<file path="config.mk">
export PLATFORM = asap7
export DESIGN_NAME = runahead_spec_queue_flat
export DESIGN_NICKNAME = d
export VERILOG_FILES = /design/src/rtl/runahead_spec_queue_if.sv /design/src/rtl/runahead_spec_queue.sv /design/src/flat_wrapper.sv
export SDC_FILE = /design/constraint.sdc
export NUM_CORES = 1
export LEC_CHECK = 0
export BUFFER_PORTS_ARGS = -buffer_cell BUFx2_ASAP7_75t_R
export CORE_ASPECT_RATIO = 0.8
export CORE_MARGIN = 1
export CORE_UTILIZATION = 60
export CORNER = BC
export CTS_BUF_LIST = BUFx2_ASAP7_75t_R BUFx4_ASAP7_75t_R BUFx8_ASAP7_75t_R
export CTS_CLUSTER_DIAMETER = 20
export DETAILED_ROUTE_END_ITERATION = 7
export PLACE_DENSITY = 0.83
export SLEW_MARGIN = 20
export SYNTH_ARGS = -nofsm -noshare
export SYNTH_HDL_FRONTEND = slang
export SYNTH_SLANG_ARGS = --single-unit
</file>
<file path="constraint.sdc">
# times in ps, capacitances in fF
create_clock -name clk -period 580 [get_ports clk]
set_clock_uncertainty 10 [all_clocks]
set_input_delay 116 -clock clk [delete_from_list [all_inputs] [get_ports clk]]
set_output_delay 116 -clock clk [all_outputs]
set_load 1 [all_outputs]
</file>
<file path="src/rtl/runahead_spec_queue_if.sv">
// Handshake/status bundle between fetch/dependency check, the runahead queue and issue.
interface runahead_spec_queue_if #(
    parameter int INSTR_WIDTH = 16,
    parameter int TAG_WIDTH   = 4,
    parameter int CNT_W       = 6
);
    // push side
    logic                   push_valid;
    logic                   push_ready;
    logic [INSTR_WIDTH-1:0] push_instr;
    logic                   push_a_fwd;
    logic                   push_b_fwd;
    logic [TAG_WIDTH-1:0]   push_tag;
    // speculation control
    logic                   spec_begin;
    logic                   spec_resolve;
    logic                   spec_mispredict;
    // issue side
    logic                   issue_valid;
    logic                   issue_ready;
    logic [INSTR_WIDTH-1:0] issue_instr;
    logic                   issue_a_fwd;
    logic                   issue_b_fwd;
    logic [TAG_WIDTH-1:0]   issue_tag;
    logic                   issue_spec;
    // status
    logic                   full;
    logic                   empty;
    logic [CNT_W-1:0]       count;
    logic [CNT_W-1:0]       spec_count;
    logic [1:0]             spec_state;

    modport master (
        output push_valid, push_instr, push_a_fwd, push_b_fwd, push_tag,
               spec_begin, spec_resolve, spec_mispredict, issue_ready,
        input  push_ready, issue_valid, issue_instr, issue_a_fwd, issue_b_fwd,
               issue_tag, issue_spec, full, empty, count, spec_count, spec_state
    );

    modport slave (
        input  push_valid, push_instr, push_a_fwd, push_b_fwd, push_tag,
               spec_begin, spec_resolve, spec_mispredict, issue_ready,
        output push_ready, issue_valid, issue_instr, issue_a_fwd, issue_b_fwd,
               issue_tag, issue_spec, full, empty, count, spec_count, spec_state
    );
endinterface

</file>
<file path="src/rtl/runahead_spec_queue.sv">
// Runahead instruction FIFO with speculation tagging and one-cycle mispredict rollback.
// Speculative entries are always the youngest run while a window is open, so a
// mispredict simply pulls the write pointer back over them.
module runahead_spec_queue #(
    parameter int DEPTH       = 32,
    parameter int INSTR_WIDTH = 16,
    parameter int TAG_WIDTH   = 4,
    parameter int CNT_W       = $clog2(DEPTH) + 1
) (
    input  logic                 clk,
    input  logic                 async_rst_n,
    input  logic                 clk_en,
    runahead_spec_queue_if.slave bus
);
    localparam int AW = CNT_W - 1;

    typedef enum logic [1:0] {IDLE = 2'd0, SPEC = 2'd1, DRAIN = 2'd2} state_t;

    typedef struct packed {
        logic                   spec;
        logic [TAG_WIDTH-1:0]   tag;
        logic                   a_fwd;
        logic                   b_fwd;
        logic [INSTR_WIDTH-1:0] instr;
    } entry_t;

    entry_t           r_mem [DEPTH];
    logic [CNT_W-1:0] r_wp, r_rp, r_spec_cnt;
    state_t           r_state, w_state_nxt;
    logic [1:0]       r_rst_sync;
    logic             w_rst_n;

    logic             w_full, w_empty, w_push, w_pop, w_pop_spec;
    logic             w_resolve, w_mispredict, w_correct, w_spec_tag;
    logic [CNT_W-1:0] w_rollback, w_spec_cnt_nxt, w_wp_nxt;
    entry_t           w_head, w_new;

    // Reset asserts asynchronously and releases synchronously to clk.
    always_ff @(posedge clk or negedge async_rst_n) begin
        if (!async_rst_n) r_rst_sync <= 2'b00;
        else              r_rst_sync <= {r_rst_sync[0], 1'b1};
    end
    assign w_rst_n = r_rst_sync[1];

    assign w_full  = (r_wp[AW-1:0] == r_rp[AW-1:0]) && (r_wp[AW] != r_rp[AW]);
    assign w_empty = (r_wp == r_rp);
    assign w_head  = r_mem[r_rp[AW-1:0]];

    // Resolve only means something while a window is open.
    assign w_resolve    = clk_en && (r_state == SPEC) && bus.spec_resolve;
    assign w_mispredict = w_resolve && bus.spec_mispredict;
    assign w_correct    = w_resolve && !bus.spec_mispredict;
    assign w_spec_tag   = ((r_state == SPEC) || ((r_state == IDLE) && bus.spec_begin)) && !w_correct;

    assign w_push     = clk_en && bus.push_valid && !w_full && !w_mispredict;
    assign w_pop      = clk_en && !w_empty && bus.issue_ready;
    assign w_pop_spec = w_pop && w_head.spec;

    // A speculative head popped on the mispredict cycle is consumed, not rolled back.
    assign w_rollback     = r_spec_cnt - CNT_W'(w_pop_spec);
    assign w_spec_cnt_nxt = w_mispredict ? '0
                          : r_spec_cnt + CNT_W'(w_push && w_spec_tag) - CNT_W'(w_pop_spec);
    assign w_wp_nxt       = w_mispredict ? (r_wp - w_rollback) : (r_wp + CNT_W'(w_push));

    assign w_new = '{spec: w_spec_tag, tag: bus.push_tag, a_fwd: bus.push_a_fwd,
                     b_fwd: bus.push_b_fwd, instr: bus.push_instr};

    // Entry storage; contents are intentionally not reset.
    always_ff @(posedge clk) begin
        if (w_push) r_mem[r_wp[AW-1:0]] <= w_new;
    end

    // Pointers and speculative count.
    always_ff @(posedge clk or negedge w_rst_n) begin
        if (!w_rst_n) begin
            r_wp       <= '0;
            r_rp       <= '0;
            r_spec_cnt <= '0;
        end else if (clk_en) begin
            r_wp       <= w_wp_nxt;
            r_rp       <= r_rp + CNT_W'(w_pop);
            r_spec_cnt <= w_spec_cnt_nxt;
        end
    end

    // Speculation window state register.
    always_ff @(posedge clk or negedge w_rst_n) begin
        if (!w_rst_n) r_state <= IDLE;
        else          r_state <= w_state_nxt;
    end

    // Window transitions; a new window waits until the old one has drained.
    always_comb begin
        w_state_nxt = r_state;
        if (clk_en) begin
            case (r_state)
                IDLE:    if (bus.spec_begin) w_state_nxt = SPEC;
                SPEC: begin
                    if (w_mispredict)   w_state_nxt = IDLE;
                    else if (w_correct) w_state_nxt = (w_spec_cnt_nxt != '0) ? DRAIN : IDLE;
                end
                DRAIN:   if (w_spec_cnt_nxt == '0) w_state_nxt = IDLE;
                default: w_state_nxt = IDLE;
            endcase
        end
    end

    assign bus.push_ready  = !w_full;
    assign bus.full        = w_full;
    assign bus.empty       = w_empty;
    assign bus.issue_valid = !w_empty;
    assign bus.issue_instr = w_head.instr;
    assign bus.issue_a_fwd = w_head.a_fwd;
    assign bus.issue_b_fwd = w_head.b_fwd;
    assign bus.issue_tag   = w_head.tag;
    assign bus.issue_spec  = w_head.spec;
    assign bus.count       = r_wp - r_rp;
    assign bus.spec_count  = r_spec_cnt;
    assign bus.spec_state  = r_state;
endmodule

</file>
<file path="src/flat_wrapper.sv">
// flat-port wrapper written by rule: the top's interface ports become plain ports
module runahead_spec_queue_flat 
#(
    parameter int DEPTH       = 32,
    parameter int INSTR_WIDTH = 16,
    parameter int TAG_WIDTH   = 4,
    parameter int CNT_W       = $clog2(DEPTH) + 1
)
  (clk, async_rst_n, clk_en, bus_push_valid, bus_push_instr, bus_push_a_fwd, bus_push_b_fwd, bus_push_tag, bus_spec_begin, bus_spec_resolve, bus_spec_mispredict, bus_issue_ready, bus_push_ready, bus_issue_valid, bus_issue_instr, bus_issue_a_fwd, bus_issue_b_fwd, bus_issue_tag, bus_issue_spec, bus_full, bus_empty, bus_count, bus_spec_count, bus_spec_state);
  runahead_spec_queue_if #(.INSTR_WIDTH(INSTR_WIDTH), .TAG_WIDTH(TAG_WIDTH), .CNT_W(CNT_W)) bus_i ();
  input  logic clk;
  input  logic async_rst_n;
  input  logic clk_en;
  input wire logic [$bits(bus_i.push_valid)-1:0] bus_push_valid;
  input wire logic [$bits(bus_i.push_instr)-1:0] bus_push_instr;
  input wire logic [$bits(bus_i.push_a_fwd)-1:0] bus_push_a_fwd;
  input wire logic [$bits(bus_i.push_b_fwd)-1:0] bus_push_b_fwd;
  input wire logic [$bits(bus_i.push_tag)-1:0] bus_push_tag;
  input wire logic [$bits(bus_i.spec_begin)-1:0] bus_spec_begin;
  input wire logic [$bits(bus_i.spec_resolve)-1:0] bus_spec_resolve;
  input wire logic [$bits(bus_i.spec_mispredict)-1:0] bus_spec_mispredict;
  input wire logic [$bits(bus_i.issue_ready)-1:0] bus_issue_ready;
  output wire logic [$bits(bus_i.push_ready)-1:0] bus_push_ready;
  output wire logic [$bits(bus_i.issue_valid)-1:0] bus_issue_valid;
  output wire logic [$bits(bus_i.issue_instr)-1:0] bus_issue_instr;
  output wire logic [$bits(bus_i.issue_a_fwd)-1:0] bus_issue_a_fwd;
  output wire logic [$bits(bus_i.issue_b_fwd)-1:0] bus_issue_b_fwd;
  output wire logic [$bits(bus_i.issue_tag)-1:0] bus_issue_tag;
  output wire logic [$bits(bus_i.issue_spec)-1:0] bus_issue_spec;
  output wire logic [$bits(bus_i.full)-1:0] bus_full;
  output wire logic [$bits(bus_i.empty)-1:0] bus_empty;
  output wire logic [$bits(bus_i.count)-1:0] bus_count;
  output wire logic [$bits(bus_i.spec_count)-1:0] bus_spec_count;
  output wire logic [$bits(bus_i.spec_state)-1:0] bus_spec_state;
  assign bus_i.push_valid = bus_push_valid;
  assign bus_i.push_instr = bus_push_instr;
  assign bus_i.push_a_fwd = bus_push_a_fwd;
  assign bus_i.push_b_fwd = bus_push_b_fwd;
  assign bus_i.push_tag = bus_push_tag;
  assign bus_i.spec_begin = bus_spec_begin;
  assign bus_i.spec_resolve = bus_spec_resolve;
  assign bus_i.spec_mispredict = bus_spec_mispredict;
  assign bus_i.issue_ready = bus_issue_ready;
  assign bus_push_ready = bus_i.push_ready;
  assign bus_issue_valid = bus_i.issue_valid;
  assign bus_issue_instr = bus_i.issue_instr;
  assign bus_issue_a_fwd = bus_i.issue_a_fwd;
  assign bus_issue_b_fwd = bus_i.issue_b_fwd;
  assign bus_issue_tag = bus_i.issue_tag;
  assign bus_issue_spec = bus_i.issue_spec;
  assign bus_full = bus_i.full;
  assign bus_empty = bus_i.empty;
  assign bus_count = bus_i.count;
  assign bus_spec_count = bus_i.spec_count;
  assign bus_spec_state = bus_i.spec_state;
  runahead_spec_queue #(.DEPTH(DEPTH), .INSTR_WIDTH(INSTR_WIDTH), .TAG_WIDTH(TAG_WIDTH), .CNT_W(CNT_W)) u_core (.clk(clk), .async_rst_n(async_rst_n), .clk_en(clk_en), .bus(bus_i));
endmodule
</file>
<file path="asap7_excerpts/config.mk">
# From asap7/config.mk (excerpt)
# A value set with ?= is a default, which the design's own settings replace.
export DONT_USE_CELLS          = *x1p*_ASAP7* *xp*_ASAP7*
export DONT_USE_CELLS          += SDF* ICG*
export IO_PLACER_H             ?= M4
export IO_PLACER_V             ?= M5
export PLACE_DENSITY ?= 0.60
export MIN_ROUTING_LAYER       ?= M2
export MIN_CLK_ROUTING_LAYER   ?= M4
export MAX_ROUTING_LAYER       ?= M7
</file>
<file path="asap7_excerpts/tech.lef">
# From asap7/lef/asap7_tech_1x_201209.lef (excerpt)
LAYER M1
  TYPE ROUTING ;
  DIRECTION VERTICAL ;
  PITCH 0.036 ;
  WIDTH 0.018 ;
END M1
LAYER M2
  TYPE ROUTING ;
  DIRECTION HORIZONTAL ;
  WIDTH 0.018 ;
  PITCH 0.045 0.036 ;
END M2
LAYER M3
  TYPE ROUTING ;
  DIRECTION VERTICAL ;
  PITCH 0.036 ;
  WIDTH 0.018 ;
END M3
LAYER M4
  TYPE ROUTING ;
  DIRECTION HORIZONTAL ;
  PITCH 0.048 ;
  WIDTH 0.024 ;
END M4
LAYER M5
  TYPE ROUTING ;
  DIRECTION VERTICAL ;
  PITCH 0.048 ;
  WIDTH 0.024 ;
END M5
LAYER M6
  TYPE ROUTING ;
  DIRECTION HORIZONTAL ;
  PITCH 0.064 ;
  WIDTH 0.032 ;
END M6
LAYER M7
  TYPE ROUTING ;
  DIRECTION VERTICAL ;
  PITCH 0.064 ;
  WIDTH 0.032 ;
  TYPE ROUTING ;
  DIRECTION VERTICAL ;
END M7
# From asap7/lef/asap7sc7p5t_28_R_1x_220121a.lef (excerpt)
SITE asap7sc7p5t
  CLASS CORE ;
  SIZE 0.054 BY 0.270 ;
END asap7sc7p5t
</file>
<file path="asap7_excerpts/setRC.tcl">
# From asap7/setRC.tcl (excerpt)
# kohm/um and fF/um, for estimates until the routed wires are extracted.
set_layer_rc -layer M2 -resistance 4.62311E-02 -capacitance 1.84542E-01
set_layer_rc -layer M3 -resistance 3.63251E-02 -capacitance 1.53955E-01
set_layer_rc -layer M4 -resistance 2.03083E-02 -capacitance 1.89434E-01
set_layer_rc -layer M5 -resistance 1.93005E-02 -capacitance 1.71593E-01
set_layer_rc -layer M6 -resistance 1.18619E-02 -capacitance 1.76146E-01
set_layer_rc -layer M7 -resistance 1.25311E-02 -capacitance 1.47030E-01
set_wire_rc -signal -resistance 3.23151E-02 -capacitance 1.73323E-01
set_wire_rc -clock -resistance 5.13971E-02 -capacitance 1.44549E-01
</file>
<file path="asap7_excerpts/cells.lib">
/* Excerpt of the cell library that the flow read, with its values unchanged. Cells: for some kinds
   of gate, the type with the most total area after synthesis of the first run. It also covers part
   of the worst setup path after synthesis of the first run. Some of that path's arcs have their
   delay table, with only the index points near the path's slews and loads. Of an arc's conditions,
   only those that set its delay on the path are kept. The other tables are samples, cut to their
   first index points. Units and nominal conditions, the same in each file, are given once.
   Everything else is left out. */
/* asap7/lib/NLDM/asap7sc7p5t_AO_RVT_FF_nldm_211120.lib.gz */
library (asap7sc7p5t_AO_RVT_FF_nldm_211120) {
  delay_model : table_lookup;
  capacitive_load_unit (1,ff);
  leakage_power_unit : "1pW";
  time_unit : "1ps";
  voltage_unit : "1V";
  input_threshold_pct_fall : 50;
  input_threshold_pct_rise : 50;
  nom_temperature : 0;
  nom_voltage : 0.77;
  output_threshold_pct_fall : 50;
  output_threshold_pct_rise : 50;
  slew_lower_threshold_pct_fall : 10;
  slew_lower_threshold_pct_rise : 10;
  slew_upper_threshold_pct_fall : 90;
  slew_upper_threshold_pct_rise : 90;
  operating_conditions (PVT_0P77V_0C) {
    process : 1;
    temperature : 0;
    voltage : 0.77;
  }
  power_lut_template (power_template_7x7_x1) {
    variable_1 : input_transition_time;
    variable_2 : total_output_net_capacitance;
  }
  cell (AO21x1_ASAP7_75t_R) {
    area : 0.08748;
    leakage_power () {
      value : 82.0151;
    }
    pin (Y) {
      direction : output;
      function : "(A1 * A2) + (B)";
      internal_power () {
        related_pin : "B";
        when : "(!A1 * !A2)";
        rise_power (power_template_7x7_x1) {
          index_1 ("5, 10, 20");
          index_2 ("0.72, 1.44, 2.88");
          values ( \
            "0.124563, 0.130423, 0.135505", \
            "0.118582, 0.123404, 0.128664", \
            "0.11508, 0.119451, 0.125006" \
          );
        }
      }
    }
    pin (A1) {
      direction : input;
      capacitance : 0.620008;
      rise_capacitance : 0.620008;
      fall_capacitance : 0.611597;
    }
    pin (A2) {
      direction : input;
      capacitance : 0.634173;
      rise_capacitance : 0.634173;
      fall_capacitance : 0.634001;
    }
    pin (B) {
      direction : input;
      capacitance : 0.634463;
      rise_capacitance : 0.626818;
      fall_capacitance : 0.634463;
    }
  }
}
/* asap7/lib/NLDM/asap7sc7p5t_INVBUF_RVT_FF_nldm_220122.lib.gz */
library (asap7sc7p5t_INVBUF_RVT_FF_nldm_211120) {
  lu_table_template (delay_template_7x7_x1) {
    variable_1 : input_net_transition;
    variable_2 : total_output_net_capacitance;
  }
  cell (BUFx6f_ASAP7_75t_R) {
    area : 0.1458;
    pin (Y) {
      direction : output;
      function : "A";
      timing () {
        related_pin : "A";
        timing_sense : positive_unate;
        timing_type : combinational;
        cell_fall (delay_template_7x7_x1) {
          index_1 ("10, 20, 40");
          index_2 ("2.88, 5.76, 11.52");
          values ( \
            "13.3651, 14.9841, 17.745", \
            "16.4406, 18.0847, 20.795", \
            "20.8547, 22.59, 25.426" \
          );
        }
      }
    }
    pin (A) {
      direction : input;
      capacitance : 1.33316;
      rise_capacitance : 1.33316;
      fall_capacitance : 1.32962;
    }
  }
}
/* asap7/lib/NLDM/asap7sc7p5t_OA_RVT_FF_nldm_211120.lib.gz */
library (asap7sc7p5t_OA_RVT_FF_nldm_211120) {
  lu_table_template (delay_template_7x7_x1) {
    variable_1 : input_net_transition;
    variable_2 : total_output_net_capacitance;
  }
  cell (OA211x2_ASAP7_75t_R) {
    area : 0.11664;
    leakage_power () {
      value : 109.87;
    }
    pin (Y) {
      direction : output;
      function : "(A1 * B * C) + (A2 * B * C)";
    }
    pin (A1) {
      direction : input;
      capacitance : 0.541166;
      rise_capacitance : 0.536639;
      fall_capacitance : 0.541166;
    }
    pin (A2) {
      direction : input;
      capacitance : 0.570419;
      rise_capacitance : 0.570067;
      fall_capacitance : 0.570419;
    }
    pin (B) {
      direction : input;
      capacitance : 0.437017;
      rise_capacitance : 0.437017;
      fall_capacitance : 0.430291;
    }
    pin (C) {
      direction : input;
      capacitance : 0.447261;
      rise_capacitance : 0.447261;
      fall_capacitance : 0.439142;
    }
  }
  cell (OAI21x1_ASAP7_75t_R) {
    area : 0.11664;
    pin (Y) {
      direction : output;
      function : "(!A1 * !A2) + (!B)";
      timing () {
        related_pin : "B";
        timing_sense : negative_unate;
        timing_type : combinational;
        when : "(!A1 * A2)";
        cell_rise (delay_template_7x7_x1) {
          index_1 ("5, 10, 20");
          index_2 ("1.44, 2.88, 5.76");
          values ( \
            "5.54415, 7.57303, 11.4357", \
            "7.0775, 9.24196, 13.1404", \
            "9.28714, 12.1151, 16.6274" \
          );
        }
      }
    }
    pin (A1) {
      direction : input;
      capacitance : 1.23921;
      rise_capacitance : 1.23921;
      fall_capacitance : 1.22492;
    }
    pin (A2) {
      direction : input;
      capacitance : 1.07892;
      rise_capacitance : 1.07761;
      fall_capacitance : 1.07892;
    }
    pin (B) {
      direction : input;
      capacitance : 1.37889;
      rise_capacitance : 1.37827;
      fall_capacitance : 1.37889;
    }
  }
}
/* asap7/lib/NLDM/asap7sc7p5t_SIMPLE_RVT_FF_nldm_211120.lib.gz */
library (asap7sc7p5t_SIMPLE_RVT_FF_nldm_250407) {
  lu_table_template (delay_template_7x7) {
    variable_1 : input_net_transition;
    variable_2 : total_output_net_capacitance;
  }
  cell (FAx1_ASAP7_75t_R) {
    area : 0.20412;
    pin (CON) {
      direction : output;
      function : "(!A * !B) + (!A * !CI) + (!B * !CI)";
      timing () {
        related_pin : "B";
        timing_sense : negative_unate;
        timing_type : combinational;
        when : "(!A * CI)";
        cell_rise (delay_template_7x7) {
          index_1 ("20, 40, 80");
          index_2 ("1.44, 2.88, 5.76, 11.52");
          values ( \
            "23.1567, 30.7468, 45.6211, 74.9843", \
            "29.095, 36.9912, 51.918, 81.3386", \
            "37.6216, 47.7828, 64.6741, 94.174" \
          );
        }
      }
    }
    pin (SN) {
      direction : output;
      function : "(A * B * !CI) + (A * !B * CI) + (!A * B * CI) + (!A * !B * !CI)";
    }
    pin (A) {
      direction : input;
      capacitance : 2.04328;
      rise_capacitance : 2.04328;
      fall_capacitance : 2.0414;
    }
    pin (B) {
      direction : input;
      capacitance : 2.24198;
      rise_capacitance : 2.23871;
      fall_capacitance : 2.24198;
    }
    pin (CI) {
      direction : input;
      capacitance : 1.65129;
      rise_capacitance : 1.64904;
      fall_capacitance : 1.65129;
    }
  }
  cell (NAND2x1_ASAP7_75t_R) {
    area : 0.08748;
    cell_leakage_power : 73.0228;
    leakage_power () {
      value : 73.0228;
    }
    pin (Y) {
      direction : output;
      function : "(!A) + (!B)";
    }
    pin (A) {
      direction : input;
      capacitance : 1.07898;
      rise_capacitance : 1.07898;
      fall_capacitance : 1.04531;
    }
    pin (B) {
      direction : input;
      capacitance : 1.08055;
      rise_capacitance : 1.07894;
      fall_capacitance : 1.08055;
    }
  }
  cell (NOR2x1_ASAP7_75t_R) {
    area : 0.08748;
    cell_leakage_power : 45.8729;
    leakage_power () {
      value : 45.8729;
    }
    pin (Y) {
      direction : output;
      function : "(!A * !B)";
      timing () {
        related_pin : "B";
        timing_sense : negative_unate;
        timing_type : combinational;
        cell_fall (delay_template_7x7) {
          index_1 ("40, 80");
          index_2 ("0.72, 1.44");
          values ( \
            "11.1162, 14.5169", \
            "14.1667, 18.6409" \
          );
        }
      }
    }
    pin (A) {
      direction : input;
      capacitance : 1.08944;
      rise_capacitance : 1.05275;
      fall_capacitance : 1.08944;
    }
    pin (B) {
      direction : input;
      capacitance : 1.10419;
      rise_capacitance : 1.10419;
      fall_capacitance : 1.10223;
    }
  }
  cell (OR4x1_ASAP7_75t_R) {
    area : 0.10206;
    pin (Y) {
      direction : output;
      function : "(A) + (B) + (C) + (D)";
      timing () {
        related_pin : "C";
        timing_sense : positive_unate;
        timing_type : combinational;
        cell_fall (delay_template_7x7) {
          index_1 ("5, 10, 20");
          index_2 ("0.72, 1.44, 2.88");
          values ( \
            "25.011, 27.8934, 32.5978", \
            "25.9044, 28.7735, 33.4832", \
            "27.6714, 30.5369, 35.2469" \
          );
        }
      }
    }
    pin (A) {
      direction : input;
      capacitance : 0.65693;
      rise_capacitance : 0.65693;
      fall_capacitance : 0.65538;
    }
    pin (B) {
      direction : input;
      capacitance : 0.613645;
      rise_capacitance : 0.602144;
      fall_capacitance : 0.613645;
    }
    pin (C) {
      direction : input;
      capacitance : 0.612334;
      rise_capacitance : 0.599666;
      fall_capacitance : 0.612334;
    }
    pin (D) {
      direction : input;
      capacitance : 0.630443;
      rise_capacitance : 0.61667;
      fall_capacitance : 0.630443;
    }
  }
  cell (XNOR2x2_ASAP7_75t_R) {
    area : 0.16038;
    pin (Y) {
      direction : output;
      function : "(A * B) + (!A * !B)";
      timing () {
        related_pin : "A";
        timing_sense : non_unate;
        timing_type : combinational;
        cell_rise (delay_template_7x7) {
          index_1 ("5, 10, 20");
          index_2 ("1.44, 2.88");
          values ( \
            "20.7353, 23.0027", \
            "21.8907, 24.1635", \
            "23.9129, 26.1828" \
          );
        }
      }
    }
    pin (A) {
      direction : input;
      capacitance : 1.08224;
      rise_capacitance : 1.07583;
      fall_capacitance : 1.08224;
    }
    pin (B) {
      direction : input;
      capacitance : 1.01434;
      rise_capacitance : 1.01434;
      fall_capacitance : 0.918217;
    }
  }
}
/* asap7/lib/NLDM/asap7sc7p5t_SEQ_RVT_FF_nldm_220123.lib */
library (asap7sc7p5t_SEQ_RVT_FF_nldm_220123) {
  lu_table_template (delay_template_7x7) {
    variable_1 : input_net_transition;
    variable_2 : total_output_net_capacitance;
  }
  power_lut_template (passive_power_template_7x1) {
    variable_1 : input_transition_time;
  }
  cell (DFFASRHQNx1_ASAP7_75t_R) {
    area : 0.37908;
    pin (QN) {
      direction : output;
      function : "IQN";
      timing () {
        related_pin : "CLK";
        timing_sense : non_unate;
        timing_type : rising_edge;
        cell_fall (delay_template_7x7) {
          index_1 ("5, 10");
          index_2 ("0.72, 1.44, 2.88");
          values ( \
            "36.5224, 40.4407, 46.7566", \
            "38.0546, 41.9779, 48.2945" \
          );
        }
      }
    }
    pin (CLK) {
      direction : input;
      capacitance : 0.503152;
      rise_capacitance : 0.503152;
      fall_capacitance : 0.502958;
    }
    pin (D) {
      direction : input;
      capacitance : 0.623429;
      rise_capacitance : 0.623429;
      fall_capacitance : 0.620511;
    }
    pin (RESETN) {
      direction : input;
      capacitance : 0.802909;
      rise_capacitance : 0.802909;
      fall_capacitance : 0.800303;
    }
    pin (SETN) {
      direction : input;
      capacitance : 1.16446;
      rise_capacitance : 1.16211;
      fall_capacitance : 1.16446;
    }
    ff (IQN,IQNN) {
      clear : "!SETN";
      clocked_on : "CLK";
      next_state : "!D";
      preset : "!RESETN";
    }
  }
  cell (DFFHQNx1_ASAP7_75t_R) {
    area : 0.2916;
    leakage_power () {
      value : 150.698;
    }
    pin (QN) {
      direction : output;
      function : "IQN";
    }
    pin (CLK) {
      direction : input;
      capacitance : 0.52201;
      rise_capacitance : 0.517449;
      fall_capacitance : 0.52201;
      internal_power () {
        when : "(!D * !QN)";
        fall_power (passive_power_template_7x1) {
          index_1 ("5, 10");
          values ( \
            "0.729938, 0.724046" \
          );
        }
      }
    }
    pin (D) {
      direction : input;
      capacitance : 0.62135;
      rise_capacitance : 0.62135;
      fall_capacitance : 0.619256;
    }
    ff (IQN,IQNN) {
      clocked_on : "CLK";
      next_state : "!D";
    }
  }
}
</file>
; After elaboration in Yosys (flattened, before gate mapping)
; Memory sizes are Yosys's and may differ from the RTL's.
; Index checks and enable logic that the tools add are counted.
[totals]
ff_bits = 22
latchBits = 0
mem_bits_rw = 736
rom_bits = 0
output_inout_bits = 41
wordCells = 55
memories = 1
[memory_table]
columns = memory, depth, width, read_ports, rd_ports_with_merged_regs, wr, line_no
row1 = u_core.r_mem, 32, 23, 1, 0, 1, runahead_spec_queue.sv:27  ; entry_t r_mem [DEPTH];
[classes]
n_addsub = 7
n_mul = 0
div = 0
n_lt_le_gt_ge = 0
eq_ne = 8
shifts = 0
muxes = 10
bitwise_logic = 0
n_reduce_logical = 24
[ops]
columns = cell, n
row1 = $add A6 B1 Y6, 3
row2 = $logic_and A1 B1 Y1, 14
row3 = $mux W6, 2
row4 = $sub A6 B1 Y6, 2
row5 = $sub A6 B6 Y6, 2
row6 = $mux W2, 5
row7 = $eq A6 B6 Y1, 1
row8 = $logic_not A6 Y1, 1
row9 = $pmux W2 S3, 1
row10 = $reduce_bool A6 Y1, 1
row11 = $eq A5 B5 Y1, 1
row12 = $logic_not A1 Y1, 5
row13 = $reduce_and A4 Y1, 1
row14 = $ne A3 B1 Y1 const B, 1
row15 = $eq A2 B1 Y1 const B, 1
row16 = $eq A2 B2 Y1 const B, 1
row17 = $logic_not A2 Y1, 1
row18 = $mux W1, 2
row19 = $ne A2 B1 Y1 const B, 1
row20 = $ne A2 B2 Y1 const B, 1
row21 = $logic_or A1 B1 Y1, 1
row22 = $ne A1 B1 Y1, 1

; Longest topological paths before layout
; Gate-level depths: netlist of the first run.
[logic_depth]
depth_word = 15
depth_mapped = 19
depth_no_buf = 16

; Worst setup path before layout of the first run
; OpenSTA, ideal clock, no wires.
[synth_path]
path_kind = reg2reg
from = register u_core.r_rp[2]
to = register u_core.r_wp[5]
setup_ps = 14.9
t_arrival_ps = 396.9
t_required_ps = 555.1
setup_slack_ps = 158.1
path_stages_with_launch = 17
n_path_buf = 2
period_less_slack_ps = 421.9
path_cell_list = DFFASRHQNx1 > BUFx2 > AND2x2 > AO33x2 > OA211x2 > OR4x1 > BUFx6f > AND2x2 > OAI21x1 > FAx1 > FAx1 > NOR2x1 > OA21x2 > AO21x1 > AO32x1 > XNOR2x2 > AO221x1
[synth_rtl]
columns = item, line_no
row1 = from (decl), runahead_spec_queue.sv:28  ; logic [CNT_W-1:0] r_wp, r_rp, r_spec_cnt;
row2 = from (signal assigned), runahead_spec_queue.sv:81  ; r_rp <= r_rp + CNT_W'(w_pop);
row3 = $mem_v2 Z32 W23, n/a
row4 = named net bus_issue_spec, flat_wrapper.sv:29  ; output wire logic [$bits(bus_i.issue_spec)-1:0] bus_issue_spec;
row5 = $logic_and A1 B1 Y1, runahead_spec_queue.sv:57  ; assign w_pop_spec = w_pop && w_head.spec;
row6 = $sub A6 B1 Y6, runahead_spec_queue.sv:60  ; assign w_rollback = r_spec_cnt - CNT_W'(w_pop_spec);
row7 = $sub A6 B6 Y6, runahead_spec_queue.sv:63  ; assign w_wp_nxt = w_mispredict ? (r_wp - w_rollback) : (r_wp + CNT_W'(w_push));
row8 = $mux W6, runahead_spec_queue.sv:63
row9 = to (signal assigned), runahead_spec_queue.sv:80  ; r_wp <= w_wp_nxt;
row10 = to (decl), runahead_spec_queue.sv:28
; The timed path passes the listed nets, and every way through them passes these cells.
; A chain may end at the register's enable or synchronous reset.

; Final worst setup path of the first run
[layout_path]
from = register u_core.r_rp[1]
to = output port bus_issue_instr[14]
[layout_via]
elab_chain_cells = 1
[layout_lines]
columns = item, line_no
row1 = $mem_v2 Z32 W23, n/a
row2 = to (decl), flat_wrapper.sv:25  ; output wire logic [$bits(bus_i.issue_instr)-1:0] bus_issue_instr;
; Every way passes these cells.

; The excerpt's cells in the synthesized netlist of the first run
[synth_cells_by_type]
columns = cell, n, area_um2
row1 = DFFHQNx1, 736, 214.618
row2 = AO21x1, 717, 62.723
row3 = NOR2x1, 584, 51.088
row4 = NAND2x1, 482, 42.165
row5 = OA211x2, 289, 33.709
row6 = DFFASRHQNx1, 22, 8.340
row7 = OAI21x1, 50, 5.832
row8 = XNOR2x2, 25, 4.010
row9 = BUFx6f, 13, 1.895
row10 = FAx1, 5, 1.021
row11 = OR4x1, 6, 0.612
row12 = other types (31), 1278, 101.666
row13 = all cells, 4207, 527.679

; Cell delays on the worst setup path before layout of the first run
; OpenSTA, ideal clock, no wires.
[synth_path_start]
path_kind = reg2reg
launch_clock_arrival_ps = 0.0
[synth_path_arcs]
columns = cell, arc, edges, input_transition_ps, load_fF, cell_delay_ps
row1 = DFFASRHQNx1, CLK->QN, rise->fall, 0.0, 2.76, 44.7
row2 = BUFx2, A->Y, fall->fall, 26.2, 6.29, 26.4
row3 = AND2x2, B->Y, fall->fall, 18.9, 2.15, 19.5
row4 = AO33x2, A1->Y, fall->fall, 9.1, 0.54, 27.0
row5 = OA211x2, A1->Y, fall->fall, 9.0, 0.61, 21.6
row6 = OR4x1, C->Y, fall->fall, 9.2, 1.33, 28.2
row7 = BUFx6f, A->Y, fall->fall, 13.1, 6.86, 16.5
row8 = AND2x2, A->Y, fall->fall, 9.3, 4.61, 20.8
row9 = OAI21x1, B->Y, fall->rise, 14.8, 2.04, 9.2
row10 = FAx1, A->CON, rise->fall, 18.2, 4.72, 30.5
row11 = FAx1, B->CON, fall->rise, 52.7, 3.20, 42.1
row12 = NOR2x1, B->Y, rise->fall, 57.9, 1.28, 15.5
row13 = OA21x2, A2->Y, fall->fall, 18.4, 0.63, 19.5
row14 = AO21x1, B->Y, fall->fall, 6.3, 0.51, 14.6
row15 = AO32x1, A3->Y, fall->fall, 6.4, 1.08, 23.4
row16 = XNOR2x2, A->Y, fall->rise, 10.5, 0.57, 20.6
row17 = AO221x1, B1->Y, rise->rise, 6.4, 0.62, 17.0
[synth_capture]
t_arrival_ps = 396.9
t_required_ps = 555.1
setup_slack_ps = 158.1

==> metrics.txt, run 1 <==
CTS buffer count=83; critical path peak fanout=133; Sink Count=758; cell taking the most area after synthesis=DFFHQNx1; Inst Count DP=4223; vias in the first global route=30464; Final Setup Violations=4; violated checks=slew limit, setup timing; most frequent cells in the layout=DFFHQNx1 (736), AO21x1 (717), NOR2x1 (584); Post-DP Area=517 sq um; PwrDens=20400 mW/mm^2; Peak VDD IR=6980 uV; Die Y=28.5 um; final core occ=62.2%; #FFs+latches synth=758; clock slew at reported path FFs=13 ps; final wirelength=11100 um; Synth Warn #=1; initial core utilization=60.9%; commonest non-fill, non-tap cell in the layout=DFFHQNx1; TritonRoute pass-1 iters=4; pin count of the biggest net entering global routing=141; count of hold-fix buffers inserted at cts=0; status=finished, violations left; via/cell ratio=8.08; row cnt=97; top post-synthesis cells by area=DFFHQNx1 (41%), AO21x1 (12%), NOR2x1 (9.7%); Ports=71; max incr delay on CP=55 ps; Worst Tran Pin Value=339 ps; Final period util=105%; Overflow after GRT=0; Final Slew Violations=32; Async SR Flop Fraction=2.90%; Leakage=334 nW; gr usage total=13.0%; busiest grt layer=M2; DRT iter0 DRCs=1072; Layout area overhead=2.12%; RSZ-0062 raised after global routing=false; DIE WIDTH=35.2 um; first-pass GRT wire length=16800 um; post-synthesis instance total=4207; clock buffer depth=3; synth unique cells=42; routed vias=35271; share of layout cells above drive strength 1=23.6%; launch point of the critical path=u_core.r_rp[1]; non-filler cells, final=4366; M2 Usage GRT=33.4%; Buf/Inv on CP=3; Multi-input gate area=260 sq um; Root Driver=BUFx8; Nets=4101; Reg-to-Reg Start=u_core.r_rp[4]; Storage cell area=223 sq um; Synth top area share=40.7%; critical path data arrival time=483 ps; Clock Latency Late Sink=71 ps; GPL Wtd Cong=0.569; layout filler cell count=4331; post-synthesis sequential area ratio=42.3%; worst hold path class=flip-flop to flip-flop; CP delay by family, top=buffers and inverters; core area=867 sq um; min Tclk post-route=609 ps; Avg Inst Size Synth=0.125 sq um; Critical Path RT=454 ps; Wirelength per Cell=2.54 um; design area=539 sq um; nature of the critical path endpoint=primary output; Residual DRC=0; setup_tns=-103 ps; leading register cell type out of synthesis=DFFHQNx1; Slew headroom=-5.87%; worst hold start=u_core.r_rst_sync[0]; Power, Total=0.0110 W; H-tree Lvls=3; CTS tree=built; Final HPWL DP=6340 um; M4 GRT Util=3.04%; routing usage on M3=25.3%; fmax=1640 MHz; # diodes=0; Mapped Area=528 sq um; max cap viols=0; antenna-violating nets left=0; crit-path cells=BUFx6f -> BUFx6f -> NAND2x1 -> OA211x2 -> OR3x1 -> AND3x1 -> OR3x1 -> OA21x2 -> BUFx2; worst setup margin=-28.9 ps; CP max stage cell=DFFASRHQNx1; die area=0.00100 sq mm; Final Hold Vio Count=0; kind of critical path=flip-flop to primary output; Port-buffer cells=70; startpoint types=flip-flop
state kept, by name, summed over array words and instances (netlist names):
| signal | flops |
|---|---|
| u_core.r_rp | 6 |
| u_core.r_rst_sync | 2 |
| u_core.bus.spec_state | 2 |
| u_core.bus.spec_count | 6 |
| u_core.r_wp | 6 |
| u_core.r_mem | 736 |
worst register-to-register path, delay by kind of cell, from the launching register on:
family / cells / stage delay, ps
xor gates and xnor gates: 1 / 21
DFF: 1 / 89
adders and majority gates: 2 / 76
AOI/OAI and AO/OA: 6 / 115
and+or+nand+nor: 4 / 159
per-layer routing:
metal / up-vias / routed length [um]
M1: 13559 / -
M5: 4 / 202
M2: 19067 / 4110
M6: 0 / 3
M3: 2438 / 5130
M4: 203 / 1630
M7: - / 0
cell type report:
class | count | share of cell area, %
Multi-Input combinational cell | 2745 | 48.2
Clock inverter | 11 | 0.135
Inverter | 309 | 2.53
Tap cell | 243 | 1.32
Timing Repair Buffer | 146 | 2.51
Clock buffer | 131 | 3.73
Sequential cell | 758 | 41.4
Tie cell | 23 | 0.187
repair_timing:
action | CTS | global route
setup buffers | 0 | 0
resized for setup | 0 | 7
endpoints found under the setup margin | 0 | 8
logic make-up (layout without fill, tap and decap cells):
kind of cell | after synthesis | count (layout) | synth area share (%)
and+or+nand+nor | 1383 | 1383 | 23.1
adders and majority gates | 10 | 10 | 0.318
other | 1 | 23 | 0.00829
buffers and inverters | 703 | 597 | 8.49
xor gates and xnor gates | 33 | 33 | 1.01
DFF | 758 | 758 | 42.3
AOI/OAI and AO/OA | 1319 | 1319 | 24.8
power breakdown:
| part | internal [W] | switching [W] |
|---|---|---|
| Clock | 0.000868 | 0.000702 |
| Combinational | 0.00287 | 0.00220 |
| Sequential | 0.00363 | 0.000749 |
| Total | 0.00737 | 0.00365 |
synth_stat cells (6+ instances only):
| library cell | number |
|---|---|
| AO33x2 | 18 |
| BUFx3 | 77 |
| BUFx2 | 297 |
| DFFHQNx1 | 736 |
| INVx1 | 308 |
| NOR2x2 | 6 |
| AOI21x1 | 11 |
| AND2x2 | 80 |
| BUFx6f | 13 |
| OA21x2 | 224 |
| OR4x1 | 6 |
| BUFx4f | 6 |
| OAI21x1 | 50 |
| AND3x1 | 61 |
| DFFASRHQNx1 | 22 |
| OA211x2 | 289 |
| NOR2x1 | 584 |
| OR2x2 | 18 |
| XNOR2x2 | 25 |
| NAND2x1 | 482 |
| AO21x1 | 717 |
| OR3x1 | 132 |
stage by stage:
stage | hold slack [ps] | setup slack [ps]
2_1_floorplan | 20.8 | 158
4_1_cts | 20.4 | 37.4
3_3_place_gp | 21.1 | 105
6_report | 21.4 | -28.9
5_1_grt | 20.7 | 6.76
3_5_place_dp | 21.3 | 97.6
worst paths after layout:
kind	endpoint	slack [ps]	depth (start not counted)
hold reg to reg	u_core.r_rst_sync[1]	21	1
setup / recovery	bus_issue_instr[14]	-29	9
setup reg to reg	u_core.r_wp[5]	95	13
max in group asynchronous	u_core.r_rp[2]	488	1
hold / removal	u_core.r_rst_sync[1]	21	1
min in group asynchronous	u_core.r_rst_sync[0]	26	1
(Power assumes the default switching activity.)
==> run 2, diff against run 1 <==
--- a/config.mk
+++ b/config.mk
@@ -10,7 +10,7 @@
 export CORE_MARGIN = 1
 export CORE_UTILIZATION = 60
 export CORNER = BC
-export CTS_BUF_LIST = BUFx2_ASAP7_75t_R BUFx4_ASAP7_75t_R BUFx8_ASAP7_75t_R
+export CTS_BUF_LIST = BUFx4_ASAP7_75t_R BUFx8_ASAP7_75t_R BUFx16f_ASAP7_75t_R
 export CTS_CLUSTER_DIAMETER = 20
 export DETAILED_ROUTE_END_ITERATION = 7
 export PLACE_DENSITY = 0.83
==> constraint.sdc (replaced) <==
# times in ps, capacitances in fF
create_clock -name clk -period 580 [get_ports clk]
set_clock_uncertainty 10 [all_clocks]
set_input_delay 116 -clock clk [delete_from_list [all_inputs] [get_ports clk]]
set_output_delay 116 -clock clk [all_outputs]
set_load 10 [all_outputs]
==> run 2 against run 1 <==
Effect of this change:
- flip-flop and latch count did not move
- sequential power is essentially flat
- the flow now finishes without violations
- first-iteration DRC count is 23% lower
- critical path type unchanged
- combinational power up 7.3%
- clock power decreased by 17%
- via count up 0.35%
- non-clock buffer count decreased by 3
- final cell count fell by 1.9%
- fmax is 5.9% higher
==> metrics.txt, run 2 (same netlist as run 1, synthesis figures left out) <==
switching share of power=36.3%; M4 GRT Util=2.94%; routing usage on M3=24.8%; DIE WIDTH=35.2 um; cell count along the critical path=9; Final Hold Vio Count=0; via/cell ratio=8.26; Worst Tran Pin Value=259 ps; postcts setup bufs=0; Peak VDD IR=6590 uV; kind of critical path=flip-flop to primary output; non-filler cells, final=4285; worst hold start=u_core.r_rst_sync[0]; busiest grt layer=M2; Port-buffer cells=70; min Tclk post-route=575 ps; critical path peak fanout=78; final core occ=61.3%; max cap viols=0; commonest non-fill, non-tap cell in the layout=DFFHQNx1; CTS tree=built; Buf/Inv on CP=3; Logic pwr share=49.0%; nature of the critical path endpoint=primary output; Final HPWL DP=6320 um; Slew headroom=19.0%; Nets=4051; core area=867 sq um; most frequent cells in the layout=DFFHQNx1 (736), AO21x1 (717), NOR2x1 (584); CP max stage cell=BUFx4f; hold endpoint=u_core.r_rst_sync[1]; Critical Path RT=454 ps; Int Power=0.00707 W; final wirelength=11000 um; H-tree Lvls=2; # diodes=0; count of hold-fix buffers inserted at cts=0; M2 Usage GRT=33.3%; initial core utilization=60.9%; share of layout cells above drive strength 1=22.0%; Final period util=99.2%; die area=0.00100 sq mm; CP delay by family, top=buffers and inverters; vias in the first global route=30046; GPL Wtd Cong=0.573; pin count of the biggest net entering global routing=119; clock slew at reported path FFs=15 ps; CTS buffer count=36; clock buffer depth=3; first-pass GRT wire length=16500 um; routed vias=35395; Layout area overhead=0.727%; critical path data arrival time=449 ps; Worst Reg-to-Reg Cells=13; Overflow after GRT=0; Root Driver=BUFx8; Die Y=28.5 um; PwrDens=20900 mW/mm^2; post-CTS sizing=0; max incr delay on CP=57 ps; design area=532 sq um; DRT iter0 DRCs=822; Psw=0.00403 W; Leakage=329 nW; Clock Latency Late Sink=74 ps; status=completed; RSZ-0062 raised after global routing=false; Reg2Reg Setup Slack=77 ps; Wirelength per Cell=2.57 um; startpoint types=flip-flop; Final Slew Violations=0; crit-path cells=BUFx6f -> BUFx4f -> NAND2x1 -> OA211x2 -> OA21x2 -> AO21x1 -> AO21x1 -> OA21x2 -> BUFx2; Ports=71; sequential share of power=39.3%; gr usage total=12.8%; Residual DRC=0; R2R Path End=u_core.r_wp[5]; Sink Count=758; row cnt=97; TritonRoute pass-1 iters=4; worst hold path class=flip-flop to flip-flop; Inst Count DP=4221; hold path depth=1; Post-DP Area=517 sq um; Final Setup Violations=0; setup_tns=0 ps; antenna-violating nets left=0; clock power share=11.7%; Reg-to-Reg Start=u_core.r_rp[4]; max reg flops=736; fmax=1740 MHz
==> run 2: cell count changes in the layout (fill, tap and decap cells not counted), moves of 3 or more <==
cell,previous run,this run
INVx3,5,8
BUFx8,103,10
BUFx2,97,70
BUFx16f,1,31
BUFx3,55,52
==> run 2: worst reg2reg max path, stage delays in order (launching register included) <==
cell and delay [ps]:
DFFASRHQNx1 97, NOR2x1 71, OA21x2 29, OR4x1 46, AND2x2 34, OAI21x1 10
FAx1 32, FAx1 47, NOR2x1 17, OA21x2 20, AO21x1 15, AO32x1 24
XNOR2x2 21, AO221x1 18
==> run 2: area by class of cell <==
class | instances | area, sq um
multi-input combinational | 2745 | 260
timing repair buffer | 143 | 12.7
tap | 243 | 7.09
sequential | 758 | 223
clock buffer | 43 | 11.9
tie | 23 | 1.01
fill | 4381 | 335
clock inverter | 21 | 2.41
inverter | 309 | 13.6
==> run 2: how the worst max path moves through the flow <==
stage / startpoint / to / slack (ps)
CTS: u_core.r_rp[0] / bus_count[5] / 19
detailed placement: u_core.r_rp[4] / u_core.r_wp[5] / 88
global route: u_core.r_rp[0] / bus_count[5] / 6
floorplan: u_core.r_rp[1] / bus_count[2] / 104
global placement: u_core.r_rp[4] / u_core.r_wp[5] / 92
finish: u_core.r_rp[1] / bus_issue_instr[7] / 5
==> run 2: power by group through the flow <==
stage / Clock, W / Sequential, W / Combinational, W
finish: 0.00130 / 0.00437 / 0.00544
global route: 0.00135 / 0.00441 / 0.00563
CTS: 0.00130 / 0.00437 / 0.00538
detailed placement: 0 / 0.00443 / 0.00536
global placement: 0 / 0.00443 / 0.00532
floorplan: 0 / 0.00434 / 0.00494
==> run 2: stage by stage <==
step / hold slack, ps / total power [W] / setup WS, ps
finish: 21.1 / 0.0111 / 4.84
global route: 15.3 / 0.0114 / 6.24
CTS: 15.8 / 0.0110 / 19.2
detailed placement: 21.2 / 0.00979 / 87.9
global placement: 21.0 / 0.00975 / 91.7
floorplan: 20.8 / 0.00928 / 104
==> run 2: routing by layer <==
layer  routed length, um  part of all wire, %
M2                  4170                   38
M3                  5110                   46
M4                  1610                   15
M5                   119                  1.1
M6                     0                    0
M7                     0                    0
